This run uses the ASAP7 PDK with modified .lib files. The gates' delay, capacitance and power values were changed, so the results differ from those of the original ASAP7. The other PDK files (.lef, .gds, wire RC) are unchanged.

File: src/rtl/y86_pkg.sv
// Shared Y86 definitions: instruction codes, status codes and the sequencer state encoding.
// Imported by the sequencer and by the stage modules.
package y86_pkg;

  localparam logic [3:0] IcodeHalt   = 4'h0;
  localparam logic [3:0] IcodeNop    = 4'h1;
  localparam logic [3:0] IcodeRrmovq = 4'h2;
  localparam logic [3:0] IcodeIrmovq = 4'h3;
  localparam logic [3:0] IcodeRmmovq = 4'h4;
  localparam logic [3:0] IcodeMrmovq = 4'h5;
  localparam logic [3:0] IcodeOpq    = 4'h6;
  localparam logic [3:0] IcodeJxx    = 4'h7;
  localparam logic [3:0] IcodeCall   = 4'h8;
  localparam logic [3:0] IcodeRet    = 4'h9;
  localparam logic [3:0] IcodePushq  = 4'hA;
  localparam logic [3:0] IcodePopq   = 4'hB;

  localparam logic [2:0] StatAok = 3'd1;
  localparam logic [2:0] StatHlt = 3'd2;
  localparam logic [2:0] StatAdr = 3'd3;
  localparam logic [2:0] StatIns = 3'd4;

  typedef enum logic [2:0] {
    StIdle,
    StFetch,
    StDecode,
    StExecute,
    StMemory,
    StWriteback,
    StPcupd,
    StHalted
  } state_e;

  // Instructions that touch data memory and therefore wait on its handshake.
  function automatic logic is_mem_icode(input logic [3:0] icode);
    return icode inside {IcodeRmmovq, IcodeMrmovq, IcodeCall, IcodeRet, IcodePushq, IcodePopq};
  endfunction

endpackage

File: src/rtl/y86_next_pc.sv
// Combinational next-PC selection for the sequential Y86 core.
module y86_next_pc
  import y86_pkg::*;
(
  input  logic [3:0]  icode,
  input  logic        cnd,
  input  logic [63:0] valP,
  input  logic [63:0] valC,
  input  logic [63:0] valM,
  output logic [63:0] next_pc
);

  always_comb begin
    next_pc = valP;
    case (icode)
      IcodeJxx:  next_pc = cnd ? valC : valP;
      IcodeCall: next_pc = valC;
      IcodeRet:  next_pc = valM;
      default:   next_pc = valP;
    endcase
  end

endmodule

File: src/rtl/seq_stage_ctrl.sv
// Sequencer for a non-pipelined Y86 core: steps one instruction at a time through the stages,
// owns the architectural PC, status and retired-instruction count.
module seq_stage_ctrl
  import y86_pkg::*;
#(
  parameter logic [63:0] RESET_PC = 64'h0
) (
  input  logic        clk,
  input  logic        reset,
  input  logic        start,
  input  logic [3:0]  icode,
  input  logic        instr_valid,
  input  logic        imem_error,
  input  logic        mem_ready,
  input  logic        dmem_error,
  input  logic        cnd,
  input  logic [63:0] valP,
  input  logic [63:0] valC,
  input  logic [63:0] valM,
  output logic        fetch_en,
  output logic        decode_en,
  output logic        execute_en,
  output logic        mem_en,
  output logic        wb_en,
  output logic [63:0] pc,
  output logic [2:0]  stat,
  output logic        halted,
  output logic [31:0] instr_count
);

  state_e      state_q, state_d;
  logic [63:0] pc_q, pc_d;
  logic [2:0]  stat_q, stat_d;
  logic [31:0] count_q, count_d;
  logic [3:0]  icode_q, icode_d;
  logic        cnd_q, cnd_d;
  logic [63:0] valm_q, valm_d;
  logic [63:0] next_pc;

  y86_next_pc u_next_pc (
    .icode   (icode_q),
    .cnd     (cnd_q),
    .valP    (valP),
    .valC    (valC),
    .valM    (valm_q),
    .next_pc (next_pc)
  );

  always_ff @(posedge clk) begin
    if (reset) begin
      state_q <= StIdle;
      pc_q    <= RESET_PC;
      stat_q  <= StatAok;
      count_q <= 32'd0;
      icode_q <= IcodeNop;
      cnd_q   <= 1'b0;
      valm_q  <= 64'd0;
    end else begin
      state_q <= state_d;
      pc_q    <= pc_d;
      stat_q  <= stat_d;
      count_q <= count_d;
      icode_q <= icode_d;
      cnd_q   <= cnd_d;
      valm_q  <= valm_d;
    end
  end

  always_comb begin
    state_d    = state_q;
    pc_d       = pc_q;
    stat_d     = stat_q;
    count_d    = count_q;
    icode_d    = icode_q;
    cnd_d      = cnd_q;
    valm_d     = valm_q;
    fetch_en   = 1'b0;
    decode_en  = 1'b0;
    execute_en = 1'b0;
    mem_en     = 1'b0;
    wb_en      = 1'b0;

    unique case (state_q)
      StIdle: begin
        if (start) state_d = StFetch;
      end
      StFetch: begin
        fetch_en = 1'b1;
        if (imem_error) begin
          stat_d  = StatAdr;
          state_d = StHalted;
        end else if (instr_valid) begin
          if (icode > IcodePopq) begin
            stat_d  = StatIns;
            state_d = StHalted;
          end else if (icode == IcodeHalt) begin
            // halt retires, so it is counted even though PC does not move
            stat_d  = StatHlt;
            count_d = count_q + 32'd1;
            state_d = StHalted;
          end else begin
            icode_d = icode;
            state_d = StDecode;
          end
        end
      end
      StDecode: begin
        decode_en = 1'b1;
        state_d   = StExecute;
      end
      StExecute: begin
        execute_en = 1'b1;
        cnd_d      = cnd;
        state_d    = StMemory;
      end
      StMemory: begin
        if (is_mem_icode(icode_q)) begin
          mem_en = 1'b1;
          if (dmem_error) begin
            stat_d  = StatAdr;
            state_d = StHalted;
          end else if (mem_ready) begin
            valm_d  = valM;
            state_d = StWriteback;
          end
        end else begin
          valm_d  = valM;
          state_d = StWriteback;
        end
      end
      StWriteback: begin
        wb_en   = 1'b1;
        state_d = StPcupd;
      end
      StPcupd: begin
        pc_d    = next_pc;
        count_d = count_q + 32'd1;
        state_d = StFetch;
      end
      StHalted: begin
        state_d = StHalted;
      end
      default: begin
        state_d = StIdle;
      end
    endcase
  end

  assign pc          = pc_q;
  assign stat        = stat_q;
  assign halted      = (state_q == StHalted);
  assign instr_count = count_q;

endmodule
File: config.mk
export PLATFORM = asap7
export DESIGN_NAME = seq_stage_ctrl
export DESIGN_NICKNAME = d
export VERILOG_FILES = /design/src/rtl/y86_pkg.sv /design/src/rtl/y86_next_pc.sv /design/src/rtl/seq_stage_ctrl.sv
export SDC_FILE = /design/constraint.sdc
export NUM_CORES = 1
export LEC_CHECK = 0
export ABC_AREA = 1
export BUFFER_PORTS_ARGS = -buffer_cell BUFx4_ASAP7_75t_R
export CAP_MARGIN = 25
export CORE_UTILIZATION = 24
export CORNER = TC
export DETAILED_ROUTE_END_ITERATION = 7
export HOLD_SLACK_MARGIN = 2.0
export SLEW_MARGIN = 15
export SYNTH_ARGS = -nofsm -noshare
export SYNTH_HDL_FRONTEND = slang
export SYNTH_SLANG_ARGS = --single-unit
export TC_NLDM_LIB_FILES = /design/modified/asap7sc7p5t_AO_RVT_TT_nldm_211120.lib /design/modified/asap7sc7p5t_INVBUF_RVT_TT_nldm_220122.lib /design/modified/asap7sc7p5t_OA_RVT_TT_nldm_211120.lib /design/modified/asap7sc7p5t_SIMPLE_RVT_TT_nldm_211120.lib /design/modified/asap7sc7p5t_SEQ_RVT_TT_nldm_220123.lib
File: constraint.sdc
# times in ps, capacitances in fF
create_clock -name clk -period 690 [get_ports clk]
set_clock_uncertainty 15 [all_clocks]
set_input_delay 103.5 -clock clk [delete_from_list [all_inputs] [get_ports clk]]
set_output_delay 103.5 -clock clk [all_outputs]
set_load 0.5 [all_outputs]
File: asap7_excerpts/config.mk
# Excerpt of asap7/config.mk
# The design's config.mk overrides what is set with ?=.
export DONT_USE_CELLS          = *x1p*_ASAP7* *xp*_ASAP7*
export DONT_USE_CELLS          += SDF* ICG*
export MIN_ROUTING_LAYER       ?= M2
export MIN_CLK_ROUTING_LAYER   ?= M4
export MAX_ROUTING_LAYER       ?= M7
File: asap7_excerpts/tech.lef
# Excerpt of asap7/lef/asap7_tech_1x_201209.lef
LAYER M2
  TYPE ROUTING ;
  DIRECTION HORIZONTAL ;
  WIDTH 0.018 ;
  PITCH 0.045 0.036 ;
END M2
LAYER M3
  TYPE ROUTING ;
  DIRECTION VERTICAL ;
  PITCH 0.036 ;
  WIDTH 0.018 ;
END M3
LAYER M4
  TYPE ROUTING ;
  DIRECTION HORIZONTAL ;
  PITCH 0.048 ;
  WIDTH 0.024 ;
END M4
LAYER M5
  TYPE ROUTING ;
  DIRECTION VERTICAL ;
  PITCH 0.048 ;
  WIDTH 0.024 ;
END M5
LAYER M6
  TYPE ROUTING ;
  DIRECTION HORIZONTAL ;
  PITCH 0.064 ;
  WIDTH 0.032 ;
END M6
LAYER M7
  TYPE ROUTING ;
  DIRECTION VERTICAL ;
  PITCH 0.064 ;
  WIDTH 0.032 ;
  TYPE ROUTING ;
  DIRECTION VERTICAL ;
END M7
# Excerpt of asap7/lef/asap7sc7p5t_28_R_1x_220121a.lef
SITE asap7sc7p5t
  CLASS CORE ;
  SIZE 0.054 BY 0.270 ;
END asap7sc7p5t
File: asap7_excerpts/setRC.tcl
# Excerpt of asap7/setRC.tcl
# Resistance in kohm and capacitance in fF, per um of wire. Final timing uses extracted values instead.
set_layer_rc -layer M2 -resistance 4.62311E-02 -capacitance 1.84542E-01
set_layer_rc -layer M3 -resistance 3.63251E-02 -capacitance 1.53955E-01
set_layer_rc -layer M4 -resistance 2.03083E-02 -capacitance 1.89434E-01
set_layer_rc -layer M5 -resistance 1.93005E-02 -capacitance 1.71593E-01
set_layer_rc -layer M6 -resistance 1.18619E-02 -capacitance 1.76146E-01
set_layer_rc -layer M7 -resistance 1.25311E-02 -capacitance 1.47030E-01
set_wire_rc -signal -resistance 3.23151E-02 -capacitance 1.73323E-01
set_wire_rc -clock -resistance 5.13971E-02 -capacitance 1.44549E-01
File: asap7_excerpts/modified/cells.lib
/* modified .lib (not the original values) */
/* An excerpt, not the whole library; the values are the modified ones that the flow read. It holds,
   for a selection of cell families, the type with the most instances after synthesis of run 1. Some
   cells of the worst setup path after layout of run 1 are included. Some of that path's arcs have
   their delay table, with only the index points near the path's slews and loads. The other tables
   are samples, cut to their first index points. All files have the units and conditions of the
   first. Everything else is left out. */
/* /design/modified/asap7sc7p5t_AO_RVT_TT_nldm_211120.lib (modified) */
library (asap7sc7p5t_AO_RVT_TT_nldm_211120) {
  delay_model : table_lookup;
  capacitive_load_unit (1,ff);
  leakage_power_unit : "1pW";
  time_unit : "1ps";
  voltage_unit : "1V";
  nom_voltage : 0.7;
  lu_table_template (delay_template_7x7_x1) {
    variable_1 : input_net_transition;
    variable_2 : total_output_net_capacitance;
  }
  power_lut_template (power_template_7x7_x1) {
    variable_1 : input_transition_time;
    variable_2 : total_output_net_capacitance;
  }
  cell (AOI21x1_ASAP7_75t_R) {
    area : 0.11664;
    leakage_power () {
      value : 112.994;
    }
    pin (Y) {
      direction : output;
      function : "(!A1 * !B) + (!A2 * !B)";
      timing () {
        related_pin : "A2";
        timing_sense : negative_unate;
        timing_type : combinational;
        cell_fall (delay_template_7x7_x1) {
          index_1 ("10, 20, 40");
          index_2 ("0.72, 1.44, 2.88");
          values ( \
            "9.1148, 11.2506, 15.4397", \
            "11.0745, 13.495, 17.8778", \
            "14.0196, 16.9472, 22.051" \
          );
        }
      }
      internal_power () {
        related_pin : "B";
        when : "(!A1 * !A2)";
        rise_power (power_template_7x7_x1) {
          index_1 ("5, 10, 20");
          index_2 ("0.36, 0.72, 1.44");
          values ( \
            "0.207999, 0.211235, 0.215184", \
            "0.203288, 0.207313, 0.210955", \
            "0.203073, 0.203023, 0.204287" \
          );
        }
      }
    }
    pin (A1) {
      direction : input;
      capacitance : 1.11252;
    }
    pin (A2) {
      direction : input;
      capacitance : 0.963289;
    }
    pin (B) {
      direction : input;
      capacitance : 1.13437;
    }
  }
}
/* /design/modified/asap7sc7p5t_INVBUF_RVT_TT_nldm_220122.lib (modified) */
library (asap7sc7p5t_INVBUF_RVT_TT_nldm_211120) {
  lu_table_template (delay_template_7x7_x1) {
    variable_1 : input_net_transition;
    variable_2 : total_output_net_capacitance;
  }
  cell (BUFx2_ASAP7_75t_R) {
    area : 0.0729;
    leakage_power () {
      value : 124.148;
    }
    pin (Y) {
      direction : output;
      function : "A";
    }
    pin (A) {
      direction : input;
      capacitance : 0.496879;
    }
  }
  cell (BUFx3_ASAP7_75t_R) {
    area : 0.08748;
    pin (Y) {
      direction : output;
      function : "A";
      timing () {
        related_pin : "A";
        timing_sense : positive_unate;
        timing_type : combinational;
        cell_fall (delay_template_7x7_x1) {
          index_1 ("20, 40");
          index_2 ("11.52, 23.04, 46.08");
          values ( \
            "45.8532, 62.7252, 96.0357", \
            "54.6833, 71.3963, 104.65" \
          );
        }
      }
    }
    pin (A) {
      direction : input;
      capacitance : 0.585519;
    }
  }
  cell (INVx1_ASAP7_75t_R) {
    area : 0.04374;
    leakage_power () {
      value : 70.5991;
    }
    pin (Y) {
      direction : output;
      function : "!A";
    }
    pin (A) {
      direction : input;
      capacitance : 0.731515;
    }
  }
  cell (INVx3_ASAP7_75t_R) {
    area : 0.0729;
    pin (Y) {
      direction : output;
      function : "!A";
      timing () {
        related_pin : "A";
        timing_sense : negative_unate;
        timing_type : combinational;
        cell_fall (delay_template_7x7_x1) {
          index_1 ("20, 40, 80, 160");
          index_2 ("5.76, 11.52, 23.04");
          values ( \
            "14.5212, 20.7976, 32.7771", \
            "19.3904, 27.3136, 39.7621", \
            "25.929, 36.8843, 52.9977", \
            "34.3698, 49.6998, 71.9811" \
          );
        }
      }
    }
    pin (A) {
      direction : input;
      capacitance : 2.08489;
    }
  }
}
/* /design/modified/asap7sc7p5t_OA_RVT_TT_nldm_211120.lib (modified) */
library (asap7sc7p5t_OA_RVT_TT_nldm_211120) {
  lu_table_template (delay_template_7x7_x1) {
    variable_1 : input_net_transition;
    variable_2 : total_output_net_capacitance;
  }
  cell (OA21x2_ASAP7_75t_R) {
    area : 0.10206;
    leakage_power () {
      value : 144.036;
    }
    pin (Y) {
      direction : output;
      function : "(A1 * B) + (A2 * B)";
      timing () {
        related_pin : "A1";
        timing_sense : positive_unate;
        timing_type : combinational;
        cell_rise (delay_template_7x7_x1) {
          index_1 ("5, 10");
          index_2 ("1.44, 2.88");
          values ( \
            "31.7627, 37.3162", \
            "34.0529, 39.6026" \
          );
        }
      }
    }
    pin (A1) {
      direction : input;
      capacitance : 0.671168;
    }
    pin (A2) {
      direction : input;
      capacitance : 0.707718;
    }
    pin (B) {
      direction : input;
      capacitance : 0.692911;
    }
  }
}
/* /design/modified/asap7sc7p5t_SIMPLE_RVT_TT_nldm_211120.lib (modified) */
library (asap7sc7p5t_SIMPLE_RVT_TT_nldm_211120) {
  lu_table_template (delay_template_7x7_x1) {
    variable_1 : input_net_transition;
    variable_2 : total_output_net_capacitance;
  }
  power_lut_template (power_template_7x7_x1) {
    variable_1 : input_transition_time;
    variable_2 : total_output_net_capacitance;
  }
  cell (AND2x2_ASAP7_75t_R) {
    area : 0.08748;
    leakage_power () {
      value : 107.846;
    }
    pin (Y) {
      direction : output;
      function : "(A * B)";
      timing () {
        related_pin : "A";
        timing_sense : positive_unate;
        timing_type : combinational;
        cell_rise (delay_template_7x7_x1) {
          index_1 ("5, 10, 20");
          index_2 ("1.44, 2.88");
          values ( \
            "30.6097, 36.2541", \
            "32.5177, 38.1451", \
            "36.1542, 41.772" \
          );
        }
      }
    }
    pin (A) {
      direction : input;
      capacitance : 0.425327;
    }
    pin (B) {
      direction : input;
      capacitance : 0.463163;
    }
  }
  cell (NAND2x2_ASAP7_75t_R) {
    area : 0.1458;
    pin (Y) {
      direction : output;
      function : "(!A) + (!B)";
      timing () {
        related_pin : "A";
        timing_sense : negative_unate;
        timing_type : combinational;
        cell_rise (delay_template_7x7_x1) {
          index_1 ("80, 160");
          index_2 ("2.88, 5.76");
          values ( \
            "41.2707, 52.1771", \
            "57.0359, 71.869" \
          );
        }
      }
    }
    pin (A) {
      direction : input;
      capacitance : 1.74907;
    }
    pin (B) {
      direction : input;
      capacitance : 1.85596;
    }
  }
  cell (NAND3x1_ASAP7_75t_R) {
    area : 0.16038;
    leakage_power () {
      value : 90.0792;
    }
    pin (Y) {
      direction : output;
      function : "(!A) + (!B) + (!C)";
      internal_power () {
        related_pin : "C";
        rise_power (power_template_7x7_x1) {
          index_1 ("5, 10");
          index_2 ("0.72, 1.44, 2.88");
          values ( \
            "0.731382, 0.73131, 0.730636", \
            "0.717548, 0.720998, 0.722392" \
          );
        }
      }
    }
    pin (A) {
      direction : input;
      capacitance : 1.17716;
    }
    pin (B) {
      direction : input;
      capacitance : 1.1469;
    }
    pin (C) {
      direction : input;
      capacitance : 1.09928;
    }
  }
  cell (NOR2x1_ASAP7_75t_R) {
    area : 0.08748;
    leakage_power () {
      value : 74.6771;
    }
    pin (Y) {
      direction : output;
      function : "(!A * !B)";
      timing () {
        related_pin : "A";
        timing_sense : negative_unate;
        timing_type : combinational;
        cell_fall (delay_template_7x7_x1) {
          index_1 ("80, 160, 320");
          index_2 ("0.72, 1.44, 2.88, 5.76");
          values ( \
            "42.8512, 51.4649, 66.1472, 88.9578", \
            "57.9166, 69.7349, 89.7127, 120.936", \
            "79.3123, 95.1494, 121.879, 164.268" \
          );
        }
      }
    }
    pin (A) {
      direction : input;
      capacitance : 0.991346;
    }
    pin (B) {
      direction : input;
      capacitance : 1.00701;
    }
  }
  cell (OR3x1_ASAP7_75t_R) {
    area : 0.08748;
    leakage_power () {
      value : 73.102;
    }
    pin (Y) {
      direction : output;
      function : "(A) + (B) + (C)";
      timing () {
        related_pin : "A";
        timing_sense : positive_unate;
        timing_type : combinational;
        cell_rise (delay_template_7x7_x1) {
          index_1 ("5, 10, 20");
          index_2 ("0.72, 1.44, 2.88");
          values ( \
            "15.9656, 19.638, 26.6168", \
            "17.9765, 21.6419, 28.6318", \
            "21.4265, 25.1008, 32.0983" \
          );
        }
      }
    }
    pin (A) {
      direction : input;
      capacitance : 0.490952;
    }
    pin (B) {
      direction : input;
      capacitance : 0.459041;
    }
    pin (C) {
      direction : input;
      capacitance : 0.459279;
    }
  }
  cell (XOR2x2_ASAP7_75t_R) {
    area : 0.16038;
    leakage_power () {
      value : 229.723;
    }
    pin (Y) {
      direction : output;
      function : "(A * !B) + (!A * B)";
      timing () {
        related_pin : "A";
        timing_sense : positive_unate;
        timing_type : combinational;
        when : "!B";
        cell_rise (delay_template_7x7_x1) {
          index_1 ("5, 10, 20");
          index_2 ("1.44, 2.88");
          values ( \
            "27.5488, 32.221", \
            "28.9915, 33.6604", \
            "31.6665, 36.3137" \
          );
        }
      }
    }
    pin (A) {
      direction : input;
      capacitance : 1.12342;
    }
    pin (B) {
      direction : input;
      capacitance : 1.18588;
    }
  }
}
/* /design/modified/asap7sc7p5t_SEQ_RVT_TT_nldm_220123.lib (modified) */
library (asap7sc7p5t_SEQ_RVT_TT_nldm_220123) {
  lu_table_template (delay_template_7x7) {
    variable_1 : input_net_transition;
    variable_2 : total_output_net_capacitance;
  }
  power_lut_template (passive_power_template_7x1) {
    variable_1 : input_transition_time;
  }
  cell (DFFHQNx1_ASAP7_75t_R) {
    area : 0.2916;
    leakage_power () {
      value : 252.711;
    }
    pin (QN) {
      direction : output;
      function : "IQN";
      timing () {
        related_pin : "CLK";
        timing_sense : non_unate;
        timing_type : rising_edge;
        cell_rise (delay_template_7x7) {
          index_1 ("5, 10, 20");
          index_2 ("2.88, 5.76, 11.52");
          values ( \
            "79.3942, 97.0933, 128.527", \
            "81.699, 99.3957, 130.83", \
            "86.0332, 103.731, 135.165" \
          );
        }
      }
    }
    pin (CLK) {
      direction : input;
      capacitance : 0.403526;
      internal_power () {
        when : "(!D * !QN)";
        fall_power (passive_power_template_7x1) {
          index_1 ("5, 10");
          values ( \
            "0.642697, 0.638854" \
          );
        }
      }
    }
    pin (D) {
      direction : input;
      capacitance : 0.474999;
    }
    ff (IQN,IQNN) {
      clocked_on : "CLK";
      next_state : "!D";
    }
  }
}
# results with the modified .lib
[Yosys cells after proc, flatten, opt, wreduce, memory -nomap -nowiden]
Index checks and enable logic that the tools add are counted.
Operators by class
  add/sub/neg operators: 1
  $lt $le $gt $ge: 1
  equality and inequality tests: 26
  multiplexer cells: 32
  bitwise logic cells: 3
  reductions and logical operators: 10
Operators by type and width (number)
  $mux W64: 4
  $pmux W64 S3: 1
  $mux W32: 4
  $pmux W32 S2: 1
  $mux W3: 14
  $add A32 B1 Y32 const B: 1
  $pmux W3 S8: 1
  $ne A2 B2 Y1 const B: 9
  $eq A4 B4 Y1 const B: 4
  $reduce_and A5 Y1: 3
  $eq A3 B3 Y1 const B: 4
  $eq A4 B3 Y1 const B: 3
  $ne A4 B4 Y1 const B: 2
  $eq A3 B2 Y1 const B: 2
  $mux W1: 6
  $pmux W3 S2: 1
  $reduce_and A3 Y1: 2
  $reduce_bool A6 Y1: 1
  $gt A4 B4 Y1 const B: 1
  $logic_not A4 Y1: 1
  $reduce_bool A2 Y1: 2
  $eq A3 B1 Y1 const B: 1
  $logic_not A3 Y1: 1
  $ne A3 B3 Y1 const B: 1
  $not A1 Y1: 3
Storage, ports and cells
  flip-flop bits (word level): 171
  input port bits: 204
  output and inout port bits: 105
  word-level logic and storage cells: 80

[Longest topological paths before layout]
Gate-level depths: netlist of run 1.
  word-level depth: 6
  gate-level depth with buffers: 13
  gate-level depth less buffers: 11

[By module]
Synthesis of run 1 repeated with hierarchy kept, for this count alone.
Second synthesis, totals
  cells, all modules: 1595
  area total of the unflattened synthesis: 182.250 um^2
By module, submodules not included
  seq_stage_ctrl: times used 1, cells each 1087, area each 123.988 um^2, seq. area each 49.864 um^2
  y86_next_pc: times used 1, cells each 508, area each 58.262 um^2, seq. area each 0.000 um^2

[Least setup slack after synthesis of run 1]
OpenSTA, ideal clock, no wires.
  path type: input to register
  start: input port icode[3]
  end: register count_q[29] (netlist: instr_count[29])
  library setup time: 21.1 ps
  data arrival time: 345.7 ps
  data required time: 653.9 ps
  path slack: 308.2 ps
  cell stages on the path: 12
  path buffers: 2
  path through: INVx1 -> NAND2x1 -> NOR2x1 -> NAND2x2 -> AOI21x1 -> BUFx12f -> BUFx12f -> NAND3x2 -> INVx2 -> NAND2x1 -> NAND2x1 -> INVx2
On the way
  cells in the longest elaborated chain, start to end: 3
  elaborated cells between the ends (all ways): 5
  classes of those cells: 1 x order compare; 2 x eq/ne; 2 x reduce/logical
Ends and longest elaborated chain
  start, declared: RTL line seq_stage_ctrl.sv:11  | input logic [3:0] icode,
  $gt A4 B4 Y1 / $logic_not A4 Y1 (equally long branches): RTL line seq_stage_ctrl.sv:93, seq_stage_ctrl.sv:96
  $ne A2 B2 Y1 (no line)
  $reduce_and A5 Y1 (no line) (*)
  end signal, assigned: RTL line seq_stage_ctrl.sv:62  | count_q <= count_d;
  end, declared: RTL line seq_stage_ctrl.sv:34  | logic [31:0] count_q, count_d;
Every way passes the cells marked *; elsewhere a longest branch is shown, timed or not.
A chain may end at the register's enable or synchronous reset.

[Final worst setup path of run 1]
  start: register state_q[2]
  end: register count_q[28] (netlist: instr_count[28])
On the way
  cells in the longest elaborated chain, start to end: 3
  elaborated cells between the ends (all ways): 9
  classes of those cells: 6 x eq/ne; 1 x mux; 2 x reduce/logical
Ends and longest elaborated chain
  start, declared: RTL line seq_stage_ctrl.sv:31  | state_e state_q, state_d;
  start signal, assigned: RTL line seq_stage_ctrl.sv:51  | state_q <= StIdle;
  start signal, assigned: RTL line seq_stage_ctrl.sv:59  | state_q <= state_d;
  $eq A3 B1 Y1 / $eq A3 B3 Y1 (equally long branches): RTL line seq_stage_ctrl.sv:83  | unique case (state_q)
  $ne A2 B2 Y1 (no line) / $reduce_bool A2 Y1 (equally long branches)
  $reduce_and A5 Y1 (no line)
Parallel ways exist; a longest one is shown, timed or not.

[Use of the excerpt's cells after synthesis of run 1]
Cells by type
  AOI21x1: number 305, area 35.575 um^2
  INVx1: number 292, area 12.772 um^2
  DFFHQNx1: number 171, area 49.864 um^2
  NAND3x1: number 85, area 13.632 um^2
  BUFx2: number 50, area 3.645 um^2
  NOR2x1: number 31, area 2.712 um^2
  OR3x1: number 26, area 2.274 um^2
  BUFx3: number 14, area 1.225 um^2
  NAND2x2: number 9, area 1.312 um^2
  OA21x2: number 7, area 0.714 um^2
  AND2x2: number 5, area 0.437 um^2
  INVx3: number 5, area 0.364 um^2
  XOR2x2: number 1, area 0.160 um^2
  other types (19): number 296, area 31.755 um^2
  total: number 1297, area 156.443 um^2

[Cell delays on the worst setup path of the routed design of run 1]
Loads are pin plus wire capacitance. Wire resistance can move a delay away from a plain table lookup.
Start of the path
  path type: register to register
  launch clock arrival: 108.6 ps
Arcs
  DFFHQNx1: pins CLK->QN, transitions rise->rise, input wire delay 0.0 ps, input slew 18.8 ps, fanout 7, load 6.67 fF, arc delay 107.9 ps, arrival at the output 216.6 ps
  NOR2x1: pins A->Y, transitions rise->fall, input wire delay 0.6 ps, input slew 93.6 ps, fanout 2, load 1.65 fF, arc delay 56.7 ps, arrival at the output 274.0 ps
  NAND2x1: pins B->Y, transitions fall->rise, input wire delay 0.2 ps, input slew 58.6 ps, fanout 6, load 8.14 fF, arc delay 67.4 ps, arrival at the output 341.5 ps
  AOI21x1: pins A1->Y, transitions rise->fall, input wire delay 1.5 ps, input slew 109.9 ps, fanout 1, load 0.66 fF, arc delay 22.6 ps, arrival at the output 365.6 ps
  BUFx3: pins A->Y, transitions fall->fall, input wire delay 0.1 ps, input slew 26.4 ps, fanout 28, load 34.39 fF, arc delay 75.2 ps, arrival at the output 440.8 ps
  NAND2x2: pins A->Y, transitions fall->rise, input wire delay 15.0 ps, input slew 128.0 ps, fanout 6, load 5.69 fF, arc delay 63.4 ps, arrival at the output 519.3 ps
  INVx3: pins A->Y, transitions rise->fall, input wire delay 0.5 ps, input slew 69.2 ps, fanout 7, load 6.99 fF, arc delay 26.0 ps, arrival at the output 545.8 ps
  NAND2x1: pins B->Y, transitions fall->rise, input wire delay 0.8 ps, input slew 31.7 ps, fanout 1, load 1.03 fF, arc delay 21.1 ps, arrival at the output 567.7 ps
  AOI21x1: pins A2->Y, transitions rise->fall, input wire delay 0.1 ps, input slew 28.3 ps, fanout 1, load 1.17 fF, arc delay 13.9 ps, arrival at the output 581.7 ps
  NAND2x1: pins B->Y, transitions fall->rise, input wire delay 0.2 ps, input slew 39.8 ps, fanout 1, load 0.89 fF, arc delay 22.4 ps, arrival at the output 604.3 ps
  INVx1: pins A->Y, transitions rise->fall, input wire delay 0.1 ps, input slew 23.5 ps, fanout 1, load 0.61 fF, arc delay 9.8 ps, arrival at the output 614.2 ps
At the end point
  data arrival time: 614.3 ps
  data required time: 773.8 ps
  path slack: 159.6 ps

# results with the modified .lib
==> results of run 1 <==
[final cells by class]
| type | instances | area [sq um] | share of cell area (%) |
|---|---|---|---|
| multi-input combinational | 722 | 84.2 | 41.4 |
| inverter | 316 | 14.3 | 7.03 |
| clock inverter | 9 | 0.758 | 0.372 |
| tap | 236 | 6.88 | 3.38 |
| clock buffer | 23 | 7.20 | 3.54 |
| sequential | 171 | 49.9 | 24.5 |
| timing repair buffer | 410 | 40.4 | 19.8 |
[power breakdown]
part | total, W | internal (W) | switching (W)
Clock | 0.000366 | 0.000238 | 0.000129
Sequential | 0.000369 | 0.000357 | 0.0000124
Combinational | 0.000169 | 0.0000744 | 0.0000949
[registers in the layout, indices dropped and copies added, names as in the netlist]
| register | count |
|---|---|
| instr_count | 32 |
| pc | 64 |
| stat | 3 |
| cnd_q | 1 |
| state_q | 3 |
| valm_q | 64 |
| icode_q | 4 |
[synthesized netlist by cell type]
master	n	area [sq um]
AOI221x1	3	0.612
BUFx12f	2	0.525
XOR2x2	1	0.160
OR2x2	5	0.437
OR3x1	26	2.27
AND2x2	5	0.437
AOI211x1	1	0.175
OAI21x1	1	0.117
NAND2x1	81	7.09
NOR2x2	6	0.875
INVx1	292	12.8
AOI22x1	65	9.48
AO21x1	78	6.82
OR4x1	4	0.408
NAND3x2	2	0.583
AND2x4	2	0.292
INVx3	5	0.365
BUFx2	50	3.65
BUFx5	2	0.233
AOI21x1	305	35.6
BUFx6f	6	0.875
DFFHQNx1	171	49.9
OA211x2	1	0.117
AND3x1	4	0.350
BUFx4f	14	1.63
NAND2x2	9	1.31
NAND3x1	85	13.6
BUFx3	14	1.22
OA21x2	7	0.714
NOR2x1	31	2.71
INVx2	18	1.05
INVx4	1	0.0875
[cell families (layout without fill, tap and decap cells)]
family	count (synthesis)	in the layout
xor gates and xnor gates	1	1
buffers and inverters	404	758
and+or+nand+nor	260	260
AOI/OAI and AO/OA	461	461
DFF	171	171
[per-stage QoR]
| stage | utilization, % | setup WS (ps) | total power [W] | cell area (sq um) | instances |
|---|---|---|---|---|---|
| floorplan | - | 308 | 0.000494 | 156 | 1297 |
| global placement | 29.3 | 185 | 0.000546 | 190 | 1781 |
| detailed placement | 29.3 | 178 | 0.000547 | 190 | 1781 |
| CTS | 31.4 | 151 | 0.000912 | 203 | 1886 |
| global route | 31.5 | 139 | 0.000930 | 204 | 1887 |
| finish | 31.5 | 160 | 0.000905 | 204 | 1887 |
[how the worst max path moves through the flow]
stage / from / end / slack, ps
global placement: icode[3] / instr_count[28] / 185
global route: state_q[1] / mem_en / 139
CTS: state_q[1] / mem_en / 151
finish: state_q[2] / instr_count[28] / 160
detailed placement: state_q[2] / instr_count[28] / 178
floorplan: icode[3] / instr_count[29] / 308
[per-layer routing]
layer / vias to the layer above / global-route usage (%) / wire [um] / share of wire, %
M7: - / 0 / 0 / 0
M6: 0 / 0 / 0 / 0
M5: 2 / 2.89 / 257 / 6.1
M4: 221 / 2.74 / 372 / 8.8
M3: 574 / 12.8 / 1930 / 46
M2: 6322 / 15.1 / 1650 / 39
M1: 4837 / - / - / -
[worst max-delay path, cell delays in order (launching register included)]
cell and delay (ps):
DFFHQNx1 108, NOR2x1 57, NAND2x1 67, AOI21x1 23
BUFx3 75, NAND2x2 63, INVx3 26, NAND2x1 21
AOI21x1 14, NAND2x1 22, INVx1 10
[timing repair]
item | CTS | global route
resized for setup | 0 | 0
hold buffers | 73 | 0
endpoints found under the setup margin | 0 | 0
hold endpoints to repair | 47 | 0
==> flow_metrics.tcl, run 1 <==
set metrics [dict create \
    ys_seq_area_share_pct 31.9 \
    drc_errors 0 \
    wire_per_inst_um 2.23 \
    boundaryPins 309 \
    synth_compound_area_share_pct 34.3 \
    synth_seq_cells 171 \
    report.final.slew_viol_count 0 \
    powerDensity_mw_per_mm2 4450 \
    endpoint_kind "flip-flop" \
    synth_comb_area_leader "compound AO/OA/AOI/OAI gates" \
    cts_setup_buffers 0 \
    min_period_ps 530 \
    avgSynthCellArea_sq_um 0.121 \
    viasPerCell 6.34 \
    fin_hold_ws_ps 9.88 \
    syn-num-nets 1501 \
    leakagePower_nw 193 \
    core_sq_um 647 \
    synth.cell_area_sq_um 156 \
    required_ps 774 \
    worstHoldPathCells 3 \
    grt_pass1_vias 11700 \
    synthCells 1297 \
    r2r-end "instr_count[28]" \
    wl_um 4210 \
    yosysWarningCount 1 \
    cp-start-kind "flip-flop" \
    rsz0062_at_grt "no" \
    fp.dieArea_sq_um 758 \
    min_from "valP[7]" \
    num_vias 12000 \
    grt_max_degree 69 \
    min_path_type "input pin to flip-flop" \
    cap_violations 0 \
    synthDistinctLibCells 32 \
    gp_congestion 0.549 \
    clk_latency_ps 111 \
    grt_util_all_layers_pct 6.82 \
    fill_cells 2937 \
    first_pass_iters 3 \
    cts_buffers 17 \
    initial_utilization_pct 24.2 \
    rrSetupSlack_ps 160 \
    core.rowCount 94 \
    grt_remaining_overflow 0 \
    die_width_um 27.5 \
    synth_fa_ha_area_share_pct 0 \
    synthXorXnorAreaFrac_pct 0.103 \
    fin_nets 1842 \
    portBuffers 308 \
    r2r-start "state_q[2]" \
    clockBufferDepth 2 \
    clock-sinks 171 \
    max_freq_mhz 1890 \
    drtAntennaViolNets 0 \
    arrival_ps 614 \
    cts_tree "done" \
    worstMarginPinSlew_ps 249 \
    period_share_pct 76.9 \
    hold_violations 0 \
    cts.reportedPaths.clkPinSlew_ps 19 \
    r2r_cells 10 \
    h-tree-depth 4 \
    cts_root_buf "BUFx8" \
    outcome "completed" \
    area_growth_pct 30.1 \
    path_max_fanout 28 \
    most-common-layout-cells "BUFx4, AOI21x1, INVx1, DFFHQNx1, NAND3x1" \
    setup_tns_ps 0 \
    drtIter0Drc 167 \
    final_common_cell "BUFx4" \
    min_to "pc[7]" \
    die_h_um 27.5 \
    relSlewSlack_pct 22.3 \
    antenna_cells 0 \
    drive_gt1_share_pct 30.6 \
    grt_pass1_wl_um 6440 \
    hpwl_um 3270 \
    vdd_drop_max_mv 1.77 \
    crit_type "flip-flop to flip-flop" \
    setup_violations 0 \
    synth-simple-area-share_pct 19.4 \
]
Note: power is estimated with default switching activity, not from simulation.
==> inputs of run 2 (changes only) <==
Clock period 690 ps to 470 ps, I/O delays scaled along.
# results with the modified .lib
==> flow_metrics.tcl, run 2 (synthesis results as in run 1) <==
set metrics [dict create \
    cp-start-kind "flip-flop" \
    rrSetupSlack_ps 29 \
    fill_cells 2899 \
    drive_gt1_share_pct 42.1 \
    clock-sinks 171 \
    crit_type "flip-flop to output port" \
    boundaryPins 309 \
    min_path_type "input pin to flip-flop" \
    path_buf_inv 3 \
    vdd_drop_max_mv 2.73 \
    die_width_um 27.5 \
    fin_nets 2163 \
    num_vias 13400 \
    final_common_cell "BUFx2" \
    power_frac_seq_pct 39.9 \
    wire_per_inst_um 2.06 \
    worstMarginPinSlew_ps 171 \
    endpoint_kind "output port" \
    first_pass_iters 3 \
    gp_congestion 0.570 \
    pre_cts_ws_ps 40.8 \
    period_share_pct 95.8 \
    setup_violations 0 \
    critPathSlowestCell "DFFHQNx2" \
    drtAntennaViolNets 0 \
    clkPwrFrac_pct 37.8 \
    grt_remaining_overflow 0 \
    switchingPower_w 0.000353 \
    clk_latency_ps 116 \
    area_growth_pct 45.3 \
    grt_util_all_layers_pct 7.35 \
    grt_pass1_wl_um 7090 \
    max_freq_mhz 2220 \
    cap_violations 0 \
    path_max_fanout 4 \
    cts.reportedPaths.clkPinSlew_ps 18 \
    grt_pass1_vias 13400 \
    cts_tree "done" \
    cts_root_buf "BUFx8" \
    drtIter0Drc 158 \
    core.rowCount 94 \
    viasPerCell 6.08 \
    antenna_cells 0 \
    fin_hold_ws_ps 7.15 \
    portBuffers 308 \
    fp.dieArea_sq_um 758 \
    report.final.slew_viol_count 0 \
    initial_utilization_pct 24.2 \
    layout.core_utilization_pct 35.1 \
    required_ps 385 \
    min_period_ps 450 \
    most-common-layout-cells "BUFx2, BUFx4, AOI21x1, INVx1, DFFHQNx1" \
    crit_path_cell_trace "NAND2x1 -> INVx1 -> NAND2x1 -> INVx2 -> AND2x2 -> BUFx4" \
    fin_ws_ps 20.0 \
    p_int_w 0.000999 \
    hold_violations 0 \
    h-tree-depth 4 \
    drc_errors 0 \
    leakagePower_nw 219 \
    clockBufferDepth 2 \
    outcome "completed" \
    grt_max_degree 43 \
    hpwl_um 3450 \
    rsz0062_at_grt "no" \
    cts_buffers 17 \
    swShare_pct 26.1 \
    wl_um 4540 \
    powerDensity_mw_per_mm2 5950 \
    crit_family "simple AND/OR/NAND/NOR gates" \
    arrival_ps 365 \
    setup_tns_ps 0 \
    core_sq_um 647 \
    critPathMostFrequentCell "NAND2x1" \
    cpPeakStageDelay_ps 83 \
    pwr-share-comb_pct 22.3 \
    relSlewSlack_pct 46.6 \
    die_h_um 27.5 \
]
-- run 2: worst paths after layout --
| kind | startpoint | endpoint | cells after the start |
|---|---|---|---|
| max | state_q[1] | mem_en | 6 |
| min | reset | instr_count[26] | 4 |
| max reg2reg | icode_q[3] | valm_q[29] | 12 |
| min reg2reg | instr_count[6] | instr_count[6] | 1 |
-- run 2: cell type report --
class / count / area, sq um / area share (%)
multi-input combinational: 722 / 84.2 / 37.0
timing repair buffer: 731 / 64.5 / 28.4
sequential: 171 / 49.9 / 21.9
inverter: 316 / 14.3 / 6.30
clock buffer: 24 / 6.91 / 3.04
tap: 236 / 6.88 / 3.03
clock inverter: 8 / 0.627 / 0.276
-- run 2: worst min-delay path, cell delays in order --
cell	delay (ps)
BUFx8	39
AOI21x1	17
NAND2x1	12
INVx1	7
-- run 2: repair_timing --
item / CTS / global route
hold buffers: 368 / 6
endpoints found under the hold margin: 133 / 6
setup buffers: 2 / 0
endpoints found under the setup margin: 1 / 1
cloned: 0 / 0
gates resized for setup: 2 / 2
pin swaps: 0 / 0
-- run 2: through the flow --
step                      total power [W]  area [sq um]  instances
after floorplan                  0.000725           156       1297
after global placement           0.000808           192       1800
after detailed placement         0.000809           192       1800
after CTS                         0.00136           227       2202
after global routing              0.00139           227       2208
final                             0.00135           227       2208
-- run 2: power by group through the flow --
stage / logic [W] / registers [W] / clock network [W]
after CTS: 0.000302 / 0.000540 / 0.000521
final: 0.000301 / 0.000540 / 0.000511
after global placement: 0.000248 / 0.000560 / 0
after global routing: 0.000316 / 0.000540 / 0.000536
after floorplan: 0.000170 / 0.000556 / 0
after detailed placement: 0.000249 / 0.000560 / 0
-- run 2: per-layer routing --
layer / vias up / wire length, um / global-route usage (%)
M7: - / 0 / 0
M6: 0 / 0 / 0
M5: 2 / 223 / 2.55
M4: 214 / 341 / 2.40
M3: 639 / 2230 / 15.0
M2: 7096 / 1750 / 15.9
M1: 5479 / - / -
==> inputs of run 3 (changes only) <==
==> constraint.sdc (replaced) <==
# times in ps, capacitances in fF
create_clock -name clk -period 470 [get_ports clk]
set_clock_uncertainty 15 [all_clocks]
set_input_delay 0 -clock clk [delete_from_list [all_inputs] [get_ports clk]]
set_output_delay 0 -clock clk [all_outputs]
set_load 0.5 [all_outputs]
# results with the modified .lib
==> flow_metrics.tcl, run 3 (synthesis results as in run 1) <==
set metrics [dict create \
    outcome "finished with violations" \
    violations "hold timing" \
    die_width_um 27.5 \
    setup_tns_ps 0 \
    wire_per_inst_um 1.96 \
    viasPerCell 5.98 \
    fin_ws_ps 11.4 \
    wl_um 5160 \
    path_max_fanout 29 \
    pre_cts_ws_ps 50.9 \
    layout.core_utilization_pct 40.0 \
    grt_max_degree 74 \
    required_ps 557 \
    use_m4_pct 2.54 \
    drtIter0Drc 150 \
    report.final.slew_viol_count 0 \
    period_share_pct 97.6 \
    grt_remaining_overflow 0 \
    pwr-share-comb_pct 25.4 \
    cts_tree "done" \
    cts_root_buf "BUFx8" \
    drc_errors 0 \
    p_int_w 0.00106 \
    swShare_pct 26.1 \
    endpoint_kind "flip-flop" \
    relSlewSlack_pct 43.9 \
    core.rowCount 94 \
    grt_util_m3_pct 14.6 \
    powerDensity_mw_per_mm2 5530 \
    min_period_ps 459 \
    cts_setup_buffers 0 \
    clockBufferDepth 2 \
    critPathSlowestCell "DFFHQNx1" \
    initial_utilization_pct 24.2 \
    grt_pass1_vias 13400 \
    num_vias 15800 \
    portBuffers 308 \
    core_sq_um 647 \
    final_common_cell "BUFx2" \
    h-tree-depth 4 \
    switchingPower_w 0.000374 \
    worstMarginPinSlew_ps 179 \
    grt_most_used_layer "M2" \
    vdd_drop_max_mv 2.60 \
    crit_type "flip-flop to flip-flop" \
    gp_congestion 0.566 \
    clock-sinks 171 \
    cts_buffers 17 \
    fp.dieArea_sq_um 758 \
    power_frac_seq_pct 37.8 \
    setup_violations 0 \
    total_power_w 0.00143 \
    rsz0062_at_grt "yes" \
    hold_violations 18 \
    leakagePower_nw 258 \
    drive_gt1_share_pct 52.3 \
    clkPwrFrac_pct 36.8 \
    max_freq_mhz 2180 \
    crit_path_cell_trace "INVx1 -> NAND2x1 -> NOR2x2 -> BUFx6f -> BUFx10 -> NAND3x1 -> BUFx2 -> AOI21x1 -> BUFx2" \
    cp-start-kind "flip-flop" \
    boundaryPins 309 \
    grt_util_all_layers_pct 7.22 \
    arrival_ps 546 \
    hpwl_um 3380 \
    area_growth_pct 65.6 \
    grt.m2_usage_pct 15.3 \
    die_h_um 27.5 \
    most-common-layout-cells "BUFx2, BUFx4, AOI21x1, INVx1, DFFHQNx1" \
    cap_violations 0 \
    first_pass_iters 4 \
    drtAntennaViolNets 0 \
    fin_hold_ws_ps -22.9 \
    cts.reportedPaths.clkPinSlew_ps 20 \
    grt_pass1_wl_um 6920 \
    antenna_cells 0 \
    min_path_type "input pin to flip-flop" \
    cpPeakStageDelay_ps 108 \
    critPathMostFrequentCell "BUFx2" \
    clk_latency_ps 111 \
    fin_nets 2588 \
]
==> run 3: cell count changes in the layout (fill, tap and decap cells not counted), sizes merged <==
cell and delta:
INV -2, BUF +426
==> run 3: power groups by stage <==
stage / sequential [W] / clock (W) / combinational (W)
global placement: 0.000560 / 0 / 0.000248
floorplan: 0.000556 / 0 / 0.000170
finish: 0.000542 / 0.000527 / 0.000363
global route: 0.000542 / 0.000547 / 0.000380
detailed placement: 0.000560 / 0 / 0.000249
CTS: 0.000541 / 0.000534 / 0.000301
==> run 3: area by class of cell <==
| class | count | area [sq um] |
|---|---|---|
| Fill cell | 2847 | 388 |
| Clock buffer | 25 | 7.19 |
| Clock inverter | 6 | 0.554 |
| Multi-Input combinational cell | 722 | 84.2 |
| Sequential cell | 171 | 49.9 |
| Tap cell | 236 | 6.88 |
| Inverter | 316 | 14.3 |
| Timing Repair Buffer | 1156 | 96.0 |
==> run 3: critical path: cells and delay by family, from the launching register on <==
kind,cells,cell delay [ps]
AND/OR/NAND/NOR,3,105
AO/OA/AOI/OAI,1,11
flip-flops,1,108
buffers and inverters,5,202
==> run 3: metrics by stage <==
| step | instances | area (sq um) |
|---|---|---|
| after detailed placement | 1796 | 192 |
| after global routing | 2632 | 259 |
| final | 2632 | 259 |
| after floorplan | 1297 | 156 |
| after CTS | 2193 | 227 |
| after global placement | 1796 | 192 |
==> run 3: path summary, 6_finish.rpt <==
check	from	endpoint	slack, ps	cells past startpoint
worst min register to register	instr_count[12]	instr_count[12]	60	1
worst max register to register	state_q[2]	valm_q[17]	11	9
worst max-delay path	state_q[2]	valm_q[17]	11	9
worst min-delay path	valC[17]	pc[17]	-23	6
==> run 3: metal layers <==
metal  routed length (um)  vias up
M1                      -     6328
M2                   1840     8379
M3                   2680      810
M4                    388      235
M5                    255        0
M6                      0        0
M7                      0        -
==> run 3: timing repair <==
action                                  4_1_cts  5_1_grt
hold endpoints to repair                    170      135
hold buffers                                366      439
endpoints found under the setup margin        0       26
gates resized for setup                       0        4
